==> src/rtl/fetch_unit_if.sv <==
// Instruction-memory bus between the fetch stage (master) and a synchronous-read
// instruction memory (slave).
interface fetch_unit_if #(
    parameter int ADDR_W = 8
);
    logic [ADDR_W-1:0] imem_addr;
    logic [31:0]       imem_data;

    modport master (output imem_addr, input imem_data);
    modport slave  (input imem_addr, output imem_data);
endinterface

==> src/rtl/fetch_unit.sv <==
// MIPS32 instruction-fetch stage: owns the PC, drives a one-cycle-latency imem and
// presents a registered IF/ID bundle, with a one-entry hold buffer absorbing stalls.
module fetch_unit #(
    parameter int                ADDR_W   = 8,
    parameter logic [ADDR_W-1:0] RESET_PC = '0
) (
    input  logic              clock,
    input  logic              reset,
    fetch_unit_if.master      imem,
    input  logic              stall,
    input  logic              redirect,
    input  logic [ADDR_W-1:0] redirect_pc,
    output logic [31:0]       oIR,
    output logic [ADDR_W-1:0] oPC,
    output logic [ADDR_W-1:0] oPC4,
    output logic              ovalid
);

    logic [ADDR_W-1:0] pc;
    logic              req_valid;
    logic [ADDR_W-1:0] req_pc;
    logic              hold_valid;
    logic [31:0]       hold_ir;
    logic [ADDR_W-1:0] hold_pc;

    logic              hold_valid_nxt;
    logic              issue;
    logic              hold_load;
    logic [ADDR_W-1:0] target;

    // The PC register alone addresses memory, so no input reaches imem_addr combinationally.
    assign imem.imem_addr = pc;
    assign target         = redirect_pc & ~ADDR_W'(3);

    // NOTE: every always_comb output gets a default first so no path leaves it unassigned (no latch).
    always_comb begin
        hold_valid_nxt = 1'b0;
        hold_load      = 1'b0;
        if (!redirect) begin
            if (stall) begin
                hold_valid_nxt = hold_valid | req_valid;
                hold_load      = req_valid & ~hold_valid;
            end else begin
                hold_valid_nxt = hold_valid & req_valid;
                hold_load      = hold_valid & req_valid;
            end
        end
        // Issuing only into an empty hold means a response can never find the hold full.
        issue = !redirect && !hold_valid_nxt;
    end

    // NOTE: sequential state uses non-blocking assignments so every register samples pre-edge values.
    always_ff @(posedge clock) begin
        if (reset) begin
            pc         <= RESET_PC;
            req_valid  <= 1'b0;
            hold_valid <= 1'b0;
            oIR        <= '0;
            oPC        <= '0;
            oPC4       <= ADDR_W'(4);
            ovalid     <= 1'b0;
        end else begin
            hold_valid <= hold_valid_nxt;

            if (redirect) begin
                pc        <= target;
                req_valid <= 1'b0;
            end else if (issue) begin
                pc        <= pc + ADDR_W'(4);
                req_valid <= 1'b1;
            end else begin
                req_valid <= 1'b0;
            end

            // A redirect squashes whatever was about to be presented, even under stall.
            if (redirect || (!stall && !hold_valid && !req_valid)) begin
                oIR    <= '0;
                ovalid <= 1'b0;
            end else if (!stall) begin
                ovalid <= 1'b1;
                if (hold_valid) begin
                    oIR  <= hold_ir;
                    oPC  <= hold_pc;
                    oPC4 <= hold_pc + ADDR_W'(4);
                end else begin
                    oIR  <= imem.imem_data;
                    oPC  <= req_pc;
                    oPC4 <= req_pc + ADDR_W'(4);
                end
            end
        end
    end

    // NOTE: payload registers carry no reset; their valid bits gate every use of them.
    always_ff @(posedge clock) begin
        if (issue) begin
            req_pc <= pc;
        end
        if (hold_load) begin
            hold_ir <= imem.imem_data;
            hold_pc <= req_pc;
        end
    end

endmodule
==> src/flat_wrapper.sv <==
// flat-port wrapper written by rule: the top's interface ports become plain ports
module fetch_unit_flat 
#(
    parameter int                ADDR_W   = 8,
    parameter logic [ADDR_W-1:0] RESET_PC = '0
)
  (clock, reset, stall, redirect, redirect_pc, oIR, oPC, oPC4, ovalid, imem_imem_addr, imem_imem_data);
  fetch_unit_if #(.ADDR_W(ADDR_W)) imem_i ();
  input  logic clock;
  input  logic reset;
  input  logic stall;
  input  logic redirect;
  input  logic [ADDR_W-1:0] redirect_pc;
  output logic [31:0] oIR;
  output logic [ADDR_W-1:0] oPC;
  output logic [ADDR_W-1:0] oPC4;
  output logic ovalid;
  output wire logic [$bits(imem_i.imem_addr)-1:0] imem_imem_addr;
  input wire logic [$bits(imem_i.imem_data)-1:0] imem_imem_data;
  assign imem_imem_addr = imem_i.imem_addr;
  assign imem_i.imem_data = imem_imem_data;
  fetch_unit #(.ADDR_W(ADDR_W), .RESET_PC(RESET_PC)) u_core (.clock(clock), .reset(reset), .imem(imem_i), .stall(stall), .redirect(redirect), .redirect_pc(redirect_pc), .oIR(oIR), .oPC(oPC), .oPC4(oPC4), .ovalid(ovalid));
endmodule
==> config.mk <==
export PLATFORM = asap7
export DESIGN_NAME = fetch_unit_flat
export DESIGN_NICKNAME = d
export VERILOG_FILES = /design/src/rtl/fetch_unit_if.sv /design/src/rtl/fetch_unit.sv /design/src/flat_wrapper.sv
export SDC_FILE = /design/constraint.sdc
export NUM_CORES = 1
export LEC_CHECK = 0
export BUFFER_PORTS_ARGS = -buffer_cell BUFx2_ASAP7_75t_R
export CAP_MARGIN = 25
export CORE_MARGIN = 0.75
export CORE_UTILIZATION = 30
export CORNER = TC
export DETAILED_ROUTE_END_ITERATION = 10
export PLACE_DENSITY = 0.61
export SYNTH_ARGS = -nofsm -noshare
export SYNTH_HDL_FRONTEND = slang
export SYNTH_SLANG_ARGS = --single-unit
==> constraint.sdc <==
# times in ps, capacitances in fF
create_clock -name clock -period 297 [get_ports clock]
set_input_delay 14.85 -clock clock [delete_from_list [all_inputs] [get_ports clock]]
set_output_delay 14.85 -clock clock [all_outputs]
set_load 3 [all_outputs]
# Word-level counts from Yosys, hierarchy flattened
# Cells that the tools add are included.
# totals
out_inout_bits	57
wordCells	43
in_bits	44
ff_bits	107
# op_classes
muxes	10
bitwise	6
add_sub_neg	3
n_reduce_logical	13
# op_table
op	n
2-to-1 mux 32 bit	1
2-to-1 mux 8 bit	4
adder 8 x 3 -> 8 bit (second input constant)	3
logical NOT 1 bit	5
2-to-1 mux 1 bit	5
OR reduction 2 bit	2
logical AND 1 bit	3
inverter 1 bit	3
AND 1 bit	2
AND reduction 2 bit	1
nonzero test 2 bit	1
logical OR 1 bit	1
bitwise OR 1 bit	1

# Depth between registers and ports, before layout
# Gate-level depths: netlist of the first run.
# depth
word_depth	7
ltp_mapped	7
mapped_depth_nobuf	4

# Least setup slack after synthesis of the first run
# OpenSTA, ideal clock, no wires.
# synth_timing
kind	register -> register
start	register u_core.hold_valid
end	register u_core.oPC4[7]
t_required_ps	290.2
arrival_ps	217.7
stages_incl_launch_ff	7
period_less_slack_ps	224.4
setup_slack_ps	72.6
n_path_buf	2
setup_ps	6.8
cell_sequence	DFFHQNx1 BUFx6f BUFx12f AND2x2 AO21x1 OR5x1 OA211x2
# synth_via
elab_chain_len	6
elab_cells_between_ends	7
classes_between	mux (1); bitwise (1); reduce/logical (5)
# synth_rtl
element	line_no	source
start: declaration	fetch_unit.sv:22	logic hold_valid;
start signal: assignment	fetch_unit.sv:63	hold_valid <= hold_valid_nxt;
logical NOT 1 bit	fetch_unit.sv:76	if (redirect || (!stall && !hold_valid && !req_valid)) begin
logical AND 1 bit (2 in a row)	fetch_unit.sv:76	
logical OR 1 bit	fetch_unit.sv:76	
inverter 1 bit (no source line)	n/a	
AND reduction 2 bit (no source line)	n/a	
end signal: assignment	fetch_unit.sv:84	oPC4 <= hold_pc + ADDR_W'(4);
end signal: assignment	fetch_unit.sv:88	oPC4 <= req_pc + ADDR_W'(4);
end: declaration	fetch_unit.sv:15	output logic [ADDR_W-1:0] oPC4,
# Several ways; a longest one is shown, not always the timed one.
# A chain may end at the register's enable or synchronous reset.

# Worst setup path in the final report of the first run
# layout_timing
start	register u_core.hold_valid
end	register u_core.hold_ir[29]
# layout_via
elab_chain_len	4
elab_cells_between_ends	5
classes_between	mux (2); bitwise (3)
# layout_rtl
element	line_no	source
inverter 1 bit	fetch_unit.sv:42	hold_load = req_valid & ~hold_valid;
AND 1 bit	fetch_unit.sv:42	
2-to-1 mux 1 bit (*)	fetch_unit.sv:40	if (stall) begin
2-to-1 mux 1 bit (*)	fetch_unit.sv:39	if (!redirect) begin
end signal: assignment	fetch_unit.sv:100	hold_ir <= imem.imem_data;
end: declaration	fetch_unit.sv:23	logic [31:0] hold_ir;
# Mark *: on every way between the ends. The rest lies on a longest branch, timed or not.

==> results of run 1 <==
[final cells by class]
class | instances | area (sq um) | share of cell area (%)
timing repair buffer | 218 | 16.3 | 19.6
tap | 108 | 3.15 | 3.77
inverter | 60 | 2.65 | 3.18
multi-input combinational | 311 | 30.1 | 36.1
clock buffer | 14 | 2.04 | 2.44
sequential | 97 | 28.3 | 33.9
clock inverter | 2 | 0.642 | 0.768
tie | 6 | 0.262 | 0.314
[worst min-delay path, stage by stage]
cell and delay [ps]:
BUFx2 15, BUFx2 19, BUFx2 19, AO21x1 21
[power by group]
part           switching [mW]  internal (mW)  total (mW)  leakage (nW)
Sequential             0.0411          0.461       0.503          21.9
Clock                   0.140          0.139       0.279          3.06
Combinational          0.0893          0.127       0.216          48.8
[state kept, by name, summed over array words and instances, names as in the netlist]
register,cells
u_core.req_valid,1
u_core.ovalid,1
u_core.oPC,6
u_core.imem.imem_addr,6
u_core.req_pc,6
u_core.hold_ir,32
u_core.oIR,32
u_core.hold_valid,1
u_core.oPC4,6
u_core.hold_pc,6
[cell usage in the layout, fill, tap and decap left out, types with 2 or more instances in the layout]
cell type	netlist	layout
BUFx2	23	204
DFFHQNx1	97	96
NOR2x1	66	66
INVx1	58	58
AND2x2	42	42
OR3x1	41	41
OA211x2	40	40
AO21x1	38	38
OA21x2	21	21
NAND2x1	16	16
AOI21x1	12	12
BUFx3	11	11
BUFx4	0	9
OR2x2	6	6
AND3x1	6	6
TIELOx1	1	6
BUFx6f	2	4
OAI21x1	3	3
BUFx10	0	3
XNOR2x2	2	2
AND2x4	2	2
INVx2	2	2
MAJx2	2	2
AO32x1	2	2
OR4x1	2	2
NOR3x1	2	2
CKINVDCx5p33	0	2
[metal layers]
| layer | track usage (%) | routed length (microns) | vias up |
|---|---|---|---|
| M1 | - | - | 2041 |
| M7 | 0 | 0 | - |
| M5 | 1.89 | 41 | 0 |
| M2 | 13.7 | 534 | 2591 |
| M6 | 0 | 0 | 0 |
| M3 | 13.4 | 660 | 238 |
| M4 | 2.24 | 110 | 56 |
[what timing repair did]
action	in CTS	in global routing
hold endpoints to repair	47	4
endpoints found under the setup margin	0	15
setup buffers	0	3
hold buffers	107	4
[worst max path at each step]
stage	slack, ps	startpoint	cells past startpoint	end
detailed placement	19	u_core.hold_valid$_SDFF_PP0_	4	u_core.oIR[6]$_SDFFE_PP0N_
global route	15	u_core.hold_valid$_SDFF_PP0_	6	u_core.hold_ir[26]$_DFFE_PP_
finish	23	u_core.hold_valid$_SDFF_PP0_	6	u_core.hold_ir[29]$_DFFE_PP_
floorplan	73	u_core.hold_valid$_SDFF_PP0_	6	u_core.oPC4[7]$_SDFFE_PP0P_
CTS	7	u_core.hold_valid$_SDFF_PP0_	6	u_core.hold_ir[28]$_DFFE_PP_
global placement	23	u_core.hold_valid$_SDFF_PP0_	4	u_core.oIR[4]$_SDFFE_PP0N_
[kinds of logic (layout without fill, tap and decap cells)]
kind of cell,count (synthesis),count (layout)
compound gates,119,119
xor+xnor,3,3
fa+ha+maj,2,2
buf+inv,99,294
flops,97,97
other cells,1,6
simple gates,187,187
==> results.cfg, run 1 <==
[run_status]
status = finished, final reports clean

[sta]
relSlewSlack_pct = 65.4
layout_setup_ws_ps = 23.2
tns_ps = 0
setup-violations-final = 0
rsz0062_at_grt = false
max_freq_ghz = 3.65
hold_slack_ps = 3.74
worst_pin_slew_ps = 111
fin_crit_ps = 274
hold_viol = 0
period_share_pct = 92.2
drv_slew = 0
fin_skew_ps = 4.91

[placed_design]
gp_congestion = 0.511
dp_hpwl_microns = 882
dpl.cell_count = 686
port_buffers = 92
pre_cts_ws_ps = 19.0
place_area_sq_um = 72.5

[synthesis]
syn-instance-count = 508
synthArstFlopShare_pct = 0
synth-main-ff-cell = DFFHQNx1
synth_comb_area_leader = simple AND/OR/NAND/NOR gates
synth-simple-area-share_pct = 26.0
synthTopCellsByArea = DFFHQNx1, NOR2x1, OA211x2, AND2x2, OR3x1
yosysMostFrequentCell = DFFHQNx1
synth_common_cells = DFFHQNx1, NOR2x1, INVx1, AND2x2, OR3x1
synth_adder_area_share_pct = 0.407
synth_compound_area_share_pct = 19.5
yosys_warnings = 1
synth_area_leader_cell = DFFHQNx1
ys_types = 34
yosys_register_bits = 97
synth_top_area_share_pct = 43.8
syn_area_per_cell_sq_um = 0.127
ys_seq_area_share_pct = 43.8
synth-xor-area-share_pct = 0.746
syn-cell-area_sq_um = 64.5

[die]
rows = 54
start_util_pct = 30.2
dieArea_sq_um = 261
core_sq_um = 213
io_pins = 101
die_h_microns = 16.2
die-width_microns = 16.2

[min_path]
hp-start = imem_imem_data[2]
hold_path_class = in2reg
worstHoldEndpoint = u_core.hold_ir[2]$_DFFE_PP_
holdPathStages = 4

[clock_network]
path_clk_slew_ps = 30
cts_buffers = 9
cts-resized-gates = 0
clock-sinks = 97
cts-htree-levels = 3
cts_tree = built
clk_latency_ps = 67
clockBufferDepth = 2
clockRootBuffer = BUFx4

[layout]
final_area_sq_um = 83.5
num-fill-cells = 1024
utilization_pct = 39.1
fin_cells = 816
nets = 747
area_delta_synth_final_pct = 29.4
layout-drive-gt1-share_pct = 50.1
antenna_cells = 0

[critical_path]
slowest_delay_ps = 86
r2r-start = u_core.hold_valid$_SDFF_PP0_
r2r_cells = 6
crit_required_ps = 362
crit_path_max_fanout = 19
cp_top_family = flip-flops
setup.worst_path.end_class = flip-flop
cp_data_arrival_time_ps = 339
worstSetupPathType = reg2reg
critPathSlowestCell = DFFHQNx2
start_kind = flip-flop
crit_chain = XNOR2x2, AND2x4, BUFx6f, NOR2x1, AO21x1, BUFx2
rrSetupSlack_ps = 23
reg2reg_to = u_core.hold_ir[29]$_DFFE_PP_
crit_buf_inv = 2

[route]
wl_per_cell_microns = 1.65
dr_total_vias = 4926
dr.pass1.iters = 4
drc = 0
drt-initial-drc-count = 71
routed_wl_microns = 1350
ant_nets = 0
via_per_inst = 6.04

[global_route]
grt_pass1_wl_microns = 2190
grt_max_degree = 34
track_usage_pct = 6.41
gr-total-overflow = 0
grt_pass1_vias = 4853

[job]
drv_cap = 0

[pwr]
irDropWorstVdd_mv = 4.38
p_leak_nw = 73.7
power_density_nw_per_um2 = 11900
design_power_total_uw = 998
Power figures use the tool's default switching activity.
==> run 2: changes to the inputs <==
- BUFFER_PORTS_ARGS: -buffer_cell BUFx2_ASAP7_75t_R -> -buffer_cell BUFx4_ASAP7_75t_R
==> run 2 against run 1 <==
Via count is 3.3% lower. Count of clock-buffer cells in the layout stayed put. Final area is 1.3% lower. Clock skew is 1.0 ps lower. Critical endpoint is now u_core.oIR[14]$_SDFFE_PP0N_. Highest routed layer unchanged. Non-clock buffer count is 40 lower. Power is 4.6% lower. Maximum frequency is 0.17% lower. First-iteration DRC count is 1.4% higher. Utilization is 0.49 points lower. Sequential power hardly changed. Global-route usage hardly changed. Worst hold slack better by 3.1 ps.
==> results.cfg, run 2 (synthesis gave the netlist of run 1 again) <==
[die]
dieArea_sq_um = 261
core_sq_um = 213
rows = 54
die-width_microns = 16.2
io_pins = 101
die_h_microns = 16.2
start_util_pct = 30.2

[pwr]
irDropWorstVdd_mv = 3.70
p_leak_nw = 76.1
power_density_nw_per_um2 = 11500
design_power_total_uw = 952

[sta]
fin_crit_ps = 274
relSlewSlack_pct = 55.9
period_share_pct = 92.3
rsz0062_at_grt = false
setup-violations-final = 0
max_freq_ghz = 3.65
hold_slack_ps = 6.85
layout_setup_ws_ps = 22.8
tns_ps = 0
worst_pin_slew_ps = 141
fin_skew_ps = 3.86
drv_slew = 0
hold_viol = 0

[critical_path]
crit_path_max_fanout = 56
crit_chain = BUFx6f, AND2x2, OR3x1, OA211x2
crit_cells = 4
start_kind = flip-flop
setup.worst_path.end_class = flip-flop
slowest_delay_ps = 81
crit_buf_inv = 1
crit_required_ps = 359
r2r_cells = 4
worstSetupPathType = reg2reg
cp_top_family = flip-flops
critPathSlowestCell = DFFHQNx2
cp_data_arrival_time_ps = 336

[route]
drt-initial-drc-count = 72
routed_wl_microns = 1340
dr.pass1.iters = 2
wl_m4_microns = 102
via_per_inst = 6.14
drc = 0
wl_m2_microns = 544
m3_wirelength_microns = 645
wl_per_cell_microns = 1.72
dr_total_vias = 4765
ant_nets = 0

[global_route]
grt_pass1_wl_microns = 2190
grt_max_degree = 57
track_usage_pct = 6.40
grt_pass1_vias = 4806
gr-total-overflow = 0

[layout]
utilization_pct = 38.6
reg_top3 = u_core.hold_ir (32), u_core.oIR (32)
final_area_sq_um = 82.5
layout-drive-gt1-share_pct = 47.2
nets = 707
fin_cells = 776
antenna_cells = 0
area_delta_synth_final_pct = 27.8
final_cell_mix = BUFx4, DFFHQNx1, BUFx2
final_common_cell = BUFx4

[clock_network]
clk_latency_ps = 66
cts_setup_buffers = 0
cts_buffers = 9
clockRootBuffer = BUFx4
clock-sinks = 97
clockBufferDepth = 2
ctsHoldBuffers = 77
cts-htree-levels = 3
cts_tree = built
path_clk_slew_ps = 30
cts-resized-gates = 0

[min_path]
hold_path_class = in2reg
holdPathStages = 4

[placed_design]
dpl.cell_count = 683
pre_cts_ws_ps = 42.9
place_area_sq_um = 74.8
gp_congestion = 0.502
port_buffers = 92
dp_hpwl_microns = 884

[run_status]
status = finished, final reports clean

[job]
drv_cap = 0
==> run 2: worst reg2reg max path, delay by kind of cell (launching register included) <==
kind	cells	stage delay, ps
flip-flops	1	81
AO/OA/AOI/OAI	1	37
buffers and inverters	1	38
AND/OR/NAND/NOR	2	116
==> run 2: cell type report <==
| class | instances | area [sq um] |
|---|---|---|
| sequential | 97 | 28.3 |
| clock buffer | 14 | 1.82 |
| multi-input combinational | 311 | 30.1 |
| clock inverter | 2 | 0.190 |
| timing repair buffer | 178 | 16.0 |
| tap | 108 | 3.15 |
| inverter | 60 | 2.65 |
| tie | 6 | 0.262 |
| fill | 1046 | 131 |
==> run 2: where the power goes <==
part	leakage [nW]	switching [mW]	internal, mW
logic	51.6	0.0818	0.115
clock network	2.60	0.133	0.119
registers	21.9	0.0414	0.461
total	76.1	0.256	0.696
==> run 2: worst paths after layout <==
path | slack, ps | end | startpoint
worst max-delay path | 23 | u_core.oIR[14]$_SDFFE_PP0N_ | u_core.hold_valid$_SDFF_PP0_
worst min-delay path | 7 | u_core.imem.imem_addr[2]$_SDFFE_PP0P_ | redirect_pc[2]
worst min register to register | 53 | u_core.hold_pc[6]$_DFFE_PP_ | u_core.hold_pc[6]$_DFFE_PP_
worst max register to register | 23 | u_core.oIR[14]$_SDFFE_PP0N_ | u_core.hold_valid$_SDFF_PP0_
==> run 2: routing by layer <==
layer / GRT usage, % / vias to the layer above / share of wire [%]
M6: 0 / 0 / 0
M5: 1.87 / 0 / 3.4
M1: - / 1961 / -
M2: 14.2 / 2524 / 41
M7: 0 / - / 0
M3: 12.9 / 221 / 48
M4: 2.27 / 59 / 7.6
==> run 3: changes to the inputs <==
- ABC_AREA: unset -> 1
==> run 3 against run 2 <==
Die area rose by 1.5%. Routed wire length fell by 7.6%. Non-clock buffer count grew 8. Clock skew is 0.80 ps higher. Worst setup slack got worse by 5.3 ps. Sequential share of layout area is 0.55 points lower. Critical path type unchanged.
==> results.cfg, run 3 <==
[layout]
fin_cells = 792
area_delta_synth_final_pct = 27.7
final_cell_mix = BUFx4, DFFHQNx1, NOR2x1, BUFx2, AO21x1
antenna_cells = 0
reg_top3 = u_core.hold_ir (32), u_core.oIR (32)
utilization_pct = 39.0
final_area_sq_um = 83.8
num-fill-cells = 1055
final_common_cell = BUFx4
layout-drive-gt1-share_pct = 45.8
nets = 723

[critical_path]
crit_required_ps = 365
worstSetupPathType = reg2reg
reg2reg_to = u_core.imem.imem_addr[5]$_SDFFE_PP0P_
cp_data_arrival_time_ps = 348
rrSetupSlack_ps = 18
start_kind = flip-flop
r2r_cells = 8
r2r-start = u_core.hold_valid$_SDFF_PP0_
critPathLaunch = u_core.hold_valid$_SDFF_PP0_
setup.worst_path.end_class = flip-flop
crit_path_max_fanout = 15

[route]
routed_wl_microns = 1240
drc = 0
wl_per_cell_microns = 1.56
via_per_inst = 5.79
dr.pass1.iters = 3
wl_m4_microns = 79
m3_wirelength_microns = 560
ant_nets = 0
dr_total_vias = 4588
drt-initial-drc-count = 76
wl_m2_microns = 539

[run_status]
status = finished, final reports clean

[global_route]
grt_pass1_vias = 4614
track_usage_pct = 5.98
gr-total-overflow = 0
grt_max_degree = 43
grt_pass1_wl_microns = 2060

[pwr]
power_density_nw_per_um2 = 10900
p_leak_nw = 78.9
design_power_total_uw = 910
irDropWorstVdd_mv = 2.78

[synthesis]
synth_area_leader_cell = DFFHQNx1
synth-main-ff-cell = DFFHQNx1
synth_common_cells = DFFHQNx1, NOR2x1, AO21x1, OA21x2, INVx1
ys_seq_area_share_pct = 43.1
synth_top_area_share_pct = 43.1
syn_area_per_cell_sq_um = 0.128
yosys_warnings = 1
yosys_register_bits = 97
yosysMostFrequentCell = DFFHQNx1
syn-cell-area_sq_um = 65.6
synthArstFlopShare_pct = 0
syn-instance-count = 514
synthTopCellsByArea = DFFHQNx1, OA21x2, NOR2x1, AO21x1, INVx1
ys_types = 32

[clock_network]
clock-sinks = 97
cts_buffers = 9
cts_setup_buffers = 0
cts-resized-gates = 0
cts-htree-levels = 3
clk_latency_ps = 66
clockRootBuffer = BUFx4
path_clk_slew_ps = 29
clockBufferDepth = 2
cts_tree = built
ctsHoldBuffers = 83

[die]
start_util_pct = 30.5
die-width_microns = 16.3
core_sq_um = 215
io_pins = 101
rows = 54
die_h_microns = 16.3
dieArea_sq_um = 265

[min_path]
holdPathStages = 4
hp-start = redirect
hold_path_class = in2reg
worstHoldEndpoint = u_core.imem.imem_addr[7]$_SDFFE_PP0P_

[sta]
fin_crit_ps = 279
tns_ps = 0
setup-violations-final = 0
period_share_pct = 94.1
relSlewSlack_pct = 57.1
hold_viol = 0
fin_skew_ps = 4.66
rsz0062_at_grt = false
worst_pin_slew_ps = 137
max_freq_ghz = 3.58
drv_slew = 0

[placed_design]
dp_hpwl_microns = 849
gp_congestion = 0.530
port_buffers = 92
place_area_sq_um = 75.7
dpl.cell_count = 693

[job]
drv_cap = 0
run 3: changes by cell type after synthesis, moves of 5 or more:
cell,delta
BUFx6f,+5
INVx1,+6
AND3x1,-5
BUFx2,-7
XOR2x2,+5
OA211x2,-39
AO21x1,+38
AO21x2,+10
AND2x2,-37
NOR2x1,+18
OA21x2,+53
OR2x2,-6
OR3x1,-41
run 3: layer usage:
layer | vias up | part of all wire [%] | global-route usage [%]
M7 | - | 0 | 0
M6 | 0 | 0 | 0
M5 | 0 | 4.4 | 2.39
M4 | 62 | 6.4 | 1.99
M3 | 175 | 45 | 11.2
M2 | 2396 | 44 | 13.8
M1 | 1955 | - | -
run 3: kinds of logic after synthesis:
logic type | after synthesis | share of synthesized area (%)
DFF | 97 | 43.1
and+or+nand+nor | 119 | 16.8
xor gates and xnor gates | 7 | 1.73
buffers and inverters | 107 | 10.7
AOI/OAI and AO/OA | 183 | 27.5
other | 1 | 0.0667
run 3: final cells by class:
type | count | area, sq um | share of cell area [%]
multi-input combinational | 309 | 30.3 | 36.1
clock inverter | 2 | 0.175 | 0.209
clock buffer | 14 | 1.87 | 2.23
tie | 6 | 0.262 | 0.313
tap | 108 | 3.15 | 3.76
timing repair buffer | 186 | 16.6 | 19.8
sequential | 97 | 28.3 | 33.8
inverter | 70 | 3.22 | 3.84
run 3: critical path, stage by stage (launching register included):
cell	delay, ps
DFFHQNx2	77
INVx2	22
AO21x2	35
NAND2x2	23
NAND2x2	43
INVx1	26
NAND2x1	19
AOI21x1	12
BUFx2	20
run 3: metrics by stage:
stage	hold WS, ps	worst slack, ps
after floorplan	20.9	59.6
after global placement	45.9	23.5
after detailed placement	46.2	21.2
after CTS	0.719	16.3
after global routing	1.76	6.79
final	3.41	17.5
run 3: power by group:
group | internal [mW] | switching [mW] | total [mW] | leakage (nW)
Combinational | 0.103 | 0.0826 | 0.186 | 54.3
Sequential | 0.441 | 0.0293 | 0.471 | 21.9
Clock | 0.121 | 0.132 | 0.253 | 2.64
run 3: worst max path at each step:
| stage | endpoint | slack [ps] | cells past startpoint |
|---|---|---|---|
| after floorplan | u_core.oIR[10]$_SDFFE_PP0N_ | 60 | 7 |
| after global placement | u_core.hold_ir[0]$_DFFE_PP_ | 24 | 5 |
| after detailed placement | u_core.hold_ir[28]$_DFFE_PP_ | 21 | 5 |
| after CTS | u_core.hold_ir[29]$_DFFE_PP_ | 16 | 6 |
| after global routing | u_core.hold_ir[29]$_DFFE_PP_ | 7 | 6 |
| final | u_core.imem.imem_addr[5]$_SDFFE_PP0P_ | 18 | 8 |
